[src/rtl/mux_pkg.sv]
// mux_pkg: shared FSM state type and index helpers for mux_rr_stream
package mux_pkg;
  typedef enum logic [1:0] {EMPTY, FULL, LOCKED} state_t;
  function automatic int chw(int n);
    return n > 1 ? $clog2(n) : 1;
  endfunction
  function automatic int onehot_to_idx(logic [31:0] v);
    int r;
    r = 0;
    for (int i = 0; i < 32; i++) if (v[i]) r = i;
    return r;
  endfunction
endpackage

[src/rtl/rr_arbiter.sv]
// rr_arbiter: combinational round-robin grant searching upward from ptr+1, with optional hold on lock_idx
module rr_arbiter import mux_pkg::*; #(
  parameter int N_CH = 4
) (
  input  logic [N_CH-1:0]        req,
  input  logic [chw(N_CH)-1:0]   ptr,
  input  logic                   lock_en,
  input  logic [chw(N_CH)-1:0]   lock_idx,
  output logic [N_CH-1:0]        grant
);
  localparam int CHW = chw(N_CH);
  logic [CHW-1:0] j;
  // descending scan so the nearest requester after ptr is the last one written
  always_comb begin
    grant = '0;
    j = '0;
    if (lock_en) grant[lock_idx] = req[lock_idx];
    else for (int k = N_CH; k >= 1; k--) begin
      j = CHW'((int'(ptr) + k) % N_CH);
      if (req[j]) grant = N_CH'(1) << j;
    end
  end
endmodule

[src/rtl/mux_rr_stream.sv]
// mux_rr_stream: N-channel round-robin stream mux with one registered output stage.
// Optional packet lock (in_last/out_last, LOCKED state) enabled by MUX_RR_LAST_LOCK_EN.
module mux_rr_stream import mux_pkg::*; #(
  parameter int N_CH  = 4,
  parameter int WIDTH = 8
) (
  input  logic                    clk,
  input  logic                    rst,
  input  logic [N_CH*WIDTH-1:0]   in_data,
  input  logic [N_CH-1:0]         in_valid,
  output logic [N_CH-1:0]         in_ready,
  input  logic [N_CH-1:0]         ch_mask,
  output logic [WIDTH-1:0]        out_data,
  output logic                    out_valid,
  input  logic                    out_ready,
  output logic [chw(N_CH)-1:0]    out_ch
`ifdef MUX_RR_LAST_LOCK_EN
  ,
  input  logic [N_CH-1:0]         in_last,
  output logic                    out_last
`endif
);
  localparam int CHW = chw(N_CH);
  state_t state, state_nx;
  logic [CHW-1:0] ptr, gidx;
  logic [N_CH-1:0] req, grant;
  logic load_en, xfer, locked, xfer_full;
`ifdef MUX_RR_LAST_LOCK_EN
  assign locked = state == LOCKED;
  assign xfer_full = in_last[gidx];
`else
  assign locked = 1'b0;
  assign xfer_full = 1'b1;
`endif
  // nothing is accepted while reset is asserted
  assign load_en = ~rst & (~out_valid | out_ready);
  assign req = locked ? in_valid : in_valid & ch_mask;
  rr_arbiter #(.N_CH(N_CH)) u_arb (
    .req(req), .ptr(ptr), .lock_en(locked), .lock_idx(ptr), .grant(grant)
  );
  assign in_ready = grant & {N_CH{load_en}};
  assign xfer = |in_ready;
  assign gidx = CHW'(onehot_to_idx(32'(grant)));
  always_comb begin
    state_nx = xfer ? (xfer_full ? FULL : LOCKED)
             : locked ? LOCKED
             : (out_valid & ~out_ready) ? FULL : EMPTY;
  end
  always_ff @(posedge clk or posedge rst) begin
    if (rst) state <= EMPTY;
    else state <= state_nx;
  end
  always_ff @(posedge clk or posedge rst) begin
    if (rst) begin
      out_valid <= 1'b0;
      out_data <= '0;
      out_ch <= '0;
      ptr <= CHW'(N_CH - 1);
`ifdef MUX_RR_LAST_LOCK_EN
      out_last <= 1'b0;
`endif
    end else begin
      if (load_en) out_valid <= xfer;
      if (xfer) begin
        out_data <= in_data[gidx*WIDTH +: WIDTH];
        out_ch <= gidx;
        ptr <= gidx;
`ifdef MUX_RR_LAST_LOCK_EN
        out_last <= in_last[gidx];
`endif
      end
    end
  end
endmodule

[config.mk]
export PLATFORM = ihp-sg13g2
export DESIGN_NAME = mux_rr_stream
export DESIGN_NICKNAME = d
export VERILOG_FILES = /design/src/rtl/mux_pkg.sv /design/src/rtl/rr_arbiter.sv /design/src/rtl/mux_rr_stream.sv
export SDC_FILE = /design/constraint.sdc
export NUM_CORES = 1
export LEC_CHECK = 0
export ABC_AREA = 1
export BUFFER_PORTS_ARGS = -buffer_cell sg13g2_buf_2
export CELL_PAD_IN_SITES_DETAIL_PLACEMENT = 0
export CELL_PAD_IN_SITES_GLOBAL_PLACEMENT = 1
export CORE_MARGIN = 18
export CORE_UTILIZATION = 30
export CTS_BUF_LIST = sg13g2_buf_4 sg13g2_buf_8
export CTS_CLUSTER_DIAMETER = 200
export DETAILED_ROUTE_END_ITERATION = 10
export GPL_ROUTABILITY_DRIVEN = 0
export GPL_TIMING_DRIVEN = 0
export PLACE_DENSITY = 0.7
export SLEW_MARGIN = 25
export SYNTH_ARGS = -nofsm -noshare
export SYNTH_HDL_FRONTEND = slang
export SYNTH_SLANG_ARGS = --single-unit
[constraint.sdc]
create_clock -name clk -period 3.2 [get_ports clk]
set_input_delay 0.32 -clock clk [delete_from_list [all_inputs] [get_ports clk]]
set_output_delay 0.32 -clock clk [all_outputs]
set_load 0.02 [all_outputs]
# Word-level counts from Yosys, hierarchy flattened
# Cells that the tools add are included.
# op_classes
n_shift	5
add_sub_neg	4
muxes	15
order_cmp	4
n_reduce_logical	1
bitwise	6
# op_table
operator	n
32-bit by 6-bit indexed part select with 8-bit output	1
4-bit two-way mux	4
1-bit by 2-bit left shift with 4-bit output, first input constant	4
2-bit by 3-bit < comparator with 1-bit output, second input constant	4
4-bit bitwise AND	2
1-bit binary-select mux with 2-bit select	4
1-bit two-way mux	5
2-bit by 1-bit adder with 2-bit output, second input constant	2
2-bit adder, second input constant	2
2-bit two-way mux	2
4-bit OR reduction	1
1-bit NOT	2
1-bit bitwise AND	1
1-bit OR	1
# totals
input_bits	43
register_bits	13
wordCells	39

# Longest topological paths before layout
# Gate-level depths: netlist (run 1).
# logic_depth
ltp_word	11
mapped_depth	16
mapped_depth_nobuf	15

# Modules after synthesis
# From an unflattened synthesis (run 1), not the netlist that was laid out.
# hier_totals
cells_unflattened	210
hier_area_um2	2324.2
# modules_own_cells
module	n_inst	cells_per_inst	area_each_um2
mux_rr_stream	1	136	1656.5
rr_arbiter	1	74	667.6

# Worst setup path after synthesis (run 1)
# OpenSTA, ideal clock, no wires.
# synth_path
path_kind	input -> register
startpoint	input port ch_mask[3]
endpoint	register out_data[2]
t_arrival_ns	1.357
path_buffers	1
slack_ns	1.726
stages	14
t_required_ns	3.083
setup_ns	0.117
cell_sequence	nand2_1 > nor2_2 > a21oi_1 > nand2_1 > inv_2 > nor2_1 > nor3_1 > inv_1 > nand2_2 > nor2_2 > buf_8 > nor2_2 > nand2_2 > nand2_2
# synth_between
word_cells_on_any_way	19
# synth_lines
item	line	rtl
from (decl)	mux_rr_stream.sv:12	input logic [N_CH-1:0] ch_mask,
4-bit bitwise AND *	mux_rr_stream.sv:37	assign req = locked ? in_valid : in_valid & ch_mask;
1-bit binary-select mux with 2-bit select	rr_arbiter.sv:20	if (req[j]) grant = N_CH'(1) << j;
1-bit two-way mux (not written as such)	rr_arbiter.sv:20	
4-bit two-way mux (3 in a row)	rr_arbiter.sv:20	
4-bit two-way mux *	rr_arbiter.sv:20	
4-bit bitwise AND *	mux_rr_stream.sv:41	assign in_ready = grant & {N_CH{load_en}};
net in_ready[0]	mux_rr_stream.sv:11	output logic [N_CH-1:0] in_ready,
4-bit OR reduction *	mux_rr_stream.sv:42	assign xfer = |in_ready;
to (signal assigned)	mux_rr_stream.sv:65	out_data <= in_data[gidx*WIDTH +: WIDTH];
to (decl)	mux_rr_stream.sv:13	output logic [WIDTH-1:0] out_data,
# Mark *: on every way through the listed nets, which the timed path passes. The rest lies on a longest branch. The select of a mux whose other input is x is not followed.
# A chain may end at the register's enable or synchronous reset.

# Final worst setup path (run 1)
# layout_path
startpoint	register ptr[1]
endpoint	register out_data[0]
# layout_between
elab_chain_cells	11
word_cells_on_any_way	26
# layout_rtl
item	line	rtl
from (decl)	mux_rr_stream.sv:25	logic [CHW-1:0] ptr, gidx;
from (signal assigned)	mux_rr_stream.sv:58	ptr <= CHW'(N_CH - 1);
from (signal assigned)	mux_rr_stream.sv:67	ptr <= gidx;
2-bit by 1-bit adder with 2-bit output	rr_arbiter.sv:19	j = CHW'((int'(ptr) + k) % N_CH);
1-bit binary-select mux with 2-bit select	rr_arbiter.sv:20	
1-bit two-way mux (not written as such)	rr_arbiter.sv:20	
4-bit two-way mux (3 in a row)	rr_arbiter.sv:20	
4-bit two-way mux *	rr_arbiter.sv:20	
1-bit two-way mux	mux_pkg.sv:10	for (int i = 0; i < 32; i++) if (v[i]) r = i;
2-bit two-way mux (2 in a row)	mux_pkg.sv:10	
32-bit by 6-bit indexed part select with 8-bit output	mux_rr_stream.sv:65	
# Every way passes the cells marked *; elsewhere a longest branch is shown, timed or not. The select of a mux whose other input is x is not followed.

==> results of run 1 <==
==> layout make-up <==
type                       count  area share, %
multi-input combinational    152           48.2
timing repair buffer          65           20.4
clock inverter                 1          0.193
sequential                    13           22.6
buffer                         3           2.19
clock buffer                   3           1.54
inverter                      22           4.89
==> cells in the mapped netlist, drive strengths merged <==
cell type  number
nor2b           8
nor2           33
buf             3
nand2b          1
a21oi           9
o21ai           1
a21o            2
dfrbpq         13
inv            22
nand3          17
nor3            2
nand2          79
==> cells by family (layout without fill, tap and decap cells) <==
family,count (synthesis),after routing
buf+inv,25,94
simple gates,140,140
compound gates,12,12
flops,13,13
==> power groups by stage <==
stage                     clock network, mW  registers [mW]  logic, mW
after detailed placement                  0           0.374      0.596
after global routing                 0.0757           0.379      0.661
after global placement                    0           0.374      0.582
after CTS                            0.0710           0.372      0.597
final                                0.0688           0.371      0.586
after floorplan                           0           0.406      0.386
==> metal layers <==
| layer | GRT usage, % | vias up | routed length [um] |
|---|---|---|---|
| Metal2 | 11.8 | 493 | 2700 |
| Metal5 | 0 | - | 0 |
| Metal1 | - | 731 | - |
| Metal3 | 8.40 | 5 | 2480 |
| Metal4 | 0 | 0 | 36 |
==> state kept, by name, indices dropped and copies added (netlist names) <==
register,cells
out_valid,1
out_data,8
out_ch,2
ptr,2
==> through the flow <==
stage,cells,hold slack [ns]
2_1_floorplan,190,0.330
3_3_place_gp,247,0.282
3_5_place_dp,255,0.286
4_1_cts,259,0.301
5_1_grt,259,0.316
6_report,259,0.295
==> path summary, 6_finish.rpt <==
check,to,cells past startpoint
max,out_data[0],16
min,out_ch[0],2
max reg2reg,out_data[0],16
min reg2reg,out_ch[0],2
max in group asynchronous,out_data[0],3
min in group asynchronous,ptr[1],3
==> worst max-delay path, cell delays in order (launching register included) <==
cell and delay, ns:
dfrbpq_1 0.28, nand2_2 0.12, nor2_2 0.10, a21oi_1 0.05, nand2_1 0.07, inv_2 0.06, nand2_2 0.05, buf_1 0.16
nand2_2 0.09, nor2_2 0.16, buf_8 0.12, buf_1 0.21, nor2b_2 0.07, nor2_2 0.06, nor2_2 0.04, nand2_2 0.04
nand2_2 0.03
==> impl_metrics.csv, run 1 <==
group,metric,value,unit
die,taps,0,
cells_and_area,multiInputGateArea,1360,sq um
cts,cts_resized,0,
cts,clock_tree.buffer_depth,2,
synthesis,ys_seq_elements,13,
drt,drtIter0Drc,47,
flow_run,maxCapViolations,0,
drt,viasPerCell,4.75,
global_route,grt.overflow.total,0,
synthesis,yosysTopAreaCell,"dfrbpq_1",
timing,setup_viol,0,
timing,rsz0062_at_grt,"false",
timing,maxSlewHeadroom,90.6,%
critical_path,startpoint_type,"flop",
global_route,antenna_found_initial,0,
global_route,grt_pass1_wl,8250,um
cells_and_area,mostFrequentLayoutCells,"buf_2 (57), nand2_1 (54), nand2_2 (25), inv_1 (19), nor2_2 (18)",
synthesis,yosys.area.top_type_share,29.0,%
synthesis,synth-simple-area-share,56.6,%
synthesis,synth_cell_types,19,
critical_path,crit_required,3.26,ns
place,placed_area,2770,sq um
synthesis,muxShareOfSynthArea,0,%
cts,cts_tree,"done",
pwr,switching_share,40.8,%
synthesis,yosys_warnings,1,
synthesis,syn_inst,190,
pwr,ir_drop,0.00473,V
cells_and_area,fillers,505,
cells_and_area,final_common_cell,"buf_2",
cts,clock_latency,0.17,ns
die,die_h,122,um
timing,worst_slack,1.36,ns
status,outcome,"completed",
timing,period_minus_slack,1.84,ns
pwr,total_power,1.03,mW
global_route,grt_pass1_vias,1393,
synthesis,synth_area_leaders,"dfrbpq_1 (29%), nand2_1 (18%), nand2_2 (12%)",
synthesis,seq_area_frac_synth,29.0,%
pwr,pwr-share-clk,6.7,%
timing,worstMarginPinSlew,0.236,ns
pwr,seqPwrFrac,36.2,%
pwr,internal_power,0.607,mW
die,die_area,14800,sq um
cts,htree_levels,1,
hold_path,min_from,"out_ch[0]",
place,dpl.hpwl,4520,um
pwr,p_leak,272,nW
drt,vias,1229,
cts,ctsHoldBuffers,0,
cts,cts.clk_slew.worst_paths,0.05,ns
global_route,grt_max_degree,9,
timing,fin_setup_tns,0,ns
synthesis,synth_nets,233,
cells_and_area,seq_area,637,sq um
synthesis,synth_compound_area_share,5.29,%
synthesis,synth_area,2200,sq um
die,rows,22,
cts,cts_setup_buffers,0,
drt,drt.antenna.violating_nets,0,
critical_path,path_class,"flop to flop",
timing,fmax,0.544,GHz
cells_and_area,final_cell_area,2820,sq um
pwr,p_switching,0.419,mW
cells_and_area,final_layout_size_suffix_gt1_share,44.0,%
critical_path,crit_arrival,1.90,ns
drt,post-route-drc-count,0,
global_route,grt_usage,4.96,%
cts,clock-sinks,13,
timing,drv_fanout,0,
critical_path,r2r_slack,1.36,ns
cells_and_area,antennaDiodeCount,0,
drt,wl_per_cell,20.1,um
die,start_util,31.1,%
pwr,power_density,364,nW/um^2
critical_path,worstSetupEndpointType,"flop",
pwr,p_comb_share,57.1,%
synthesis,synth-xor-area-share,0,%
cts,root_buffer,"buf_4",
timing,slew_viol_final,0,
synthesis,syn-mean-instance-area,11.6,sq um
die,die_x,122,um
cells_and_area,finish.utilization,39.9,%
hold_path,hold_class,"flop to flop",
drt,first_pass_iters,4,
place,port-buffer-count,57,
cells_and_area,nets,303,
critical_path,r2r_start,"ptr[1]",
synthesis,synth_comb_area_leader,"simple AND/OR/NAND/NOR gates",
drt,routed_wl,5210,um
cells_and_area,area_growth_syn_to_layout,28.4,%
cts,cts_inserted_buffers,3,
die,pin_count,58,
place,place_ws,1.23,ns
critical_path,path_max_fanout,8,
timing,finClkSkew,0.000345,ns
die,coreArea,7070,sq um
timing,finalHoldViolCount,0,
timing,post-route-period-util,57.5,%
critical_path,crit_start,"ptr[1]",
Note: power is estimated with default switching activity, not from simulation.
==> run 2: changes to the inputs <==
clock period = 1.7 ns   (was 3.2 ns; I/O delays follow)
==> run 2 against run 1 <==
Net effect: critical path depth is 1 lower; global-route usage increased by 0.057 points; die area unchanged; final cell count up 0.39%; sequential power is 89% higher; worst hold slack worse by 0.033 ns; clock power is 87% higher; first-iteration DRC count is 23% lower; register-to-register slack got worse by 1.2 ns; sequential cell count did not move; critical path type unchanged; critical endpoint is now out_data[2]; highest routed layer unchanged.
==> impl_metrics.csv, run 2 (synthesized netlist as in run 1, its figures left out) <==
group,metric,value,unit
cts,htree_levels,1,
die,die_h,122,um
cells_and_area,nets,304,
timing,rsz0062_at_grt,"false",
drt,wl_metal2,2710,um
drt,first_pass_iters,3,
cells_and_area,largest_reg_flops,8,
cells_and_area,finish.utilization,40.3,%
critical_path,crit_top_cell,"nand2_2",
die,start_util,31.1,%
cts,cts.clk_slew.worst_paths,0.05,ns
drt,post-route-drc-count,0,
global_route,grt_pass1_wl,8330,um
die,die_area,14800,sq um
critical_path,slowest_stage,"dfrbpq_2",
cells_and_area,antennaDiodeCount,0,
critical_path,crit_chain,"nand2_2, nor2_2, a21oi_1, nand2_1, inv_2, nand2_2, buf_4, nand2_2, nand2_1, nand2_2, nor2_2, buf_4, buf_2, nand2_1, nand2_2",
die,pin_count,58,
critical_path,crit_required,1.76,ns
pwr,p_leak,271,nW
timing,fin_setup_tns,0,ns
timing,finClkSkew,0.000494,ns
cts,cts_inserted_buffers,3,
die,rows,22,
drt,drt.antenna.violating_nets,0,
global_route,antenna_found_initial,0,
timing,worstMarginPinSlew,0.236,ns
timing,setup_viol,0,
drt,drtIter0Drc,36,
critical_path,path_buf_inv,4,
cells_and_area,final_common_cell,"buf_2",
global_route,grt_usage,5.02,%
drt,dr_wl_metal4,48,um
critical_path,crit_family,"simple AND/OR/NAND/NOR gates",
timing,period_minus_slack,1.53,ns
critical_path,startpoint_type,"flop",
cells_and_area,mostFrequentLayoutCells,"buf_2 (59), nand2_1 (54), nand2_2 (25), inv_1 (19), nor2_2 (18)",
cts,root_buffer,"buf_4",
cells_and_area,final_layout_size_suffix_gt1_share,46.2,%
cts,clock_latency,0.17,ns
timing,slew_viol_final,0,
cts,clock-sinks,13,
critical_path,slowest_delay,0.24,ns
global_route,grt.overflow.total,0,
drt,viasPerCell,4.79,
drt,routed.top_layer,"Metal4",
cells_and_area,regMostFlops,"out_data",
drt,vias,1245,
timing,fmax,0.653,GHz
hold_path,hold_class,"primary input to flop",
critical_path,path_max_fanout,8,
cells_and_area,area_growth_syn_to_layout,29.8,%
die,die_x,122,um
die,taps,0,
timing,finalHoldViolCount,0,
timing,drv_fanout,0,
cells_and_area,top_regs,"out_data: 8 flops, out_ch: 2 flops, ptr: 2 flops",
critical_path,crit_arrival,1.59,ns
critical_path,path_class,"flop to flop",
drt,routed_wl,5250,um
place,dpl.hpwl,4520,um
pwr,ir_drop,0.00962,V
flow_run,maxCapViolations,0,
drt,route.metal3.wl,2500,um
cts,cts_tree,"done",
cells_and_area,fillers,504,
global_route,grt_max_degree,9,
pwr,power_density,690,nW/um^2
timing,post-route-period-util,90.1,%
cts,clock_tree.buffer_depth,2,
timing,maxSlewHeadroom,90.6,%
drt,wl_per_cell,20.2,um
global_route,grt_pass1_vias,1403,
critical_path,worstSetupEndpointType,"flop",
pwr,total_power,1.96,mW
place,port-buffer-count,57,
status,outcome,"completed",
die,coreArea,7070,sq um
==> run 2: cell count changes in the layout (fill, tap and decap cells not counted) <==
cell / before / now
dfrbpq_1: 13 / 11
buf_2: 57 / 59
buf_1: 8 / 5
dfrbpq_2: 0 / 2
buf_4: 4 / 6
==> run 2: metrics by stage <==
step / hold slack, ns / setup slack (ns) / area, sq um / cells
after floorplan: 0.330 / 0.286 / 2200 / 190
after global placement: 0.282 / 0.218 / 2710 / 247
after detailed placement: 0.286 / -0.156 / 2770 / 255
after CTS: 0.254 / 0.00332 / 2830 / 260
after global routing: 0.273 / 0.0151 / 2850 / 260
final: 0.262 / 0.168 / 2850 / 260
==> run 2: tightest hold or removal path, cell delays in order <==
cell and delay [ns]:
buf_2 0.06, nand2_1 0.03, nand3_1 0.06, nand2_1 0.05, nand2_1 0.04
==> run 2: what timing repair did <==
item / in CTS / in global routing
pin swaps: 1 / 0
gates resized for setup: 4 / 4
endpoints found under the setup margin: 9 / 12
setup buffers: 1 / 0
hold buffers: 0 / 0
hold endpoints to repair: 0 / 0
==> run 2: metal layers <==
metal | global-route usage [%] | up-vias
Metal3 | 8.43 | 9
Metal4 | 0 | 0
Metal5 | 0 | -
Metal2 | 12.0 | 503
Metal1 | - | 733
==> run 2: where the power goes <==
| part | total [mW] | internal [mW] | switching (mW) |
|---|---|---|---|
| logic | 1.13 | 0.467 | 0.665 |
| clock network | 0.129 | 0.0668 | 0.0620 |
| registers | 0.703 | 0.635 | 0.0687 |
==> run 2: area by class of cell <==
cell class              instances  area [sq um]  area share [%]
clock inverters                 1          5.44           0.191
plain buffers                   3          61.7            2.17
multi-input cells             152          1360            47.7
flip-flops and latches         13           640            22.5
clock buffers                   3          43.5            1.53
inverters                      22           138            4.84
repair buffers                 66           601            21.1
==> run 2: final timing paths <==
path	from	to	slack [ns]	depth (start not counted)
setup / recovery	ptr[1]	out_data[2]	0.17	15
hold / removal	in_data[28]	out_data[4]	0.26	5
setup reg to reg	ptr[1]	out_data[2]	0.17	15
hold reg to reg	out_ch[0]	out_ch[0]	0.29	2
max in group asynchronous	rst	out_data[0]	1.20	3
min in group asynchronous	rst	ptr[1]	0.37	3
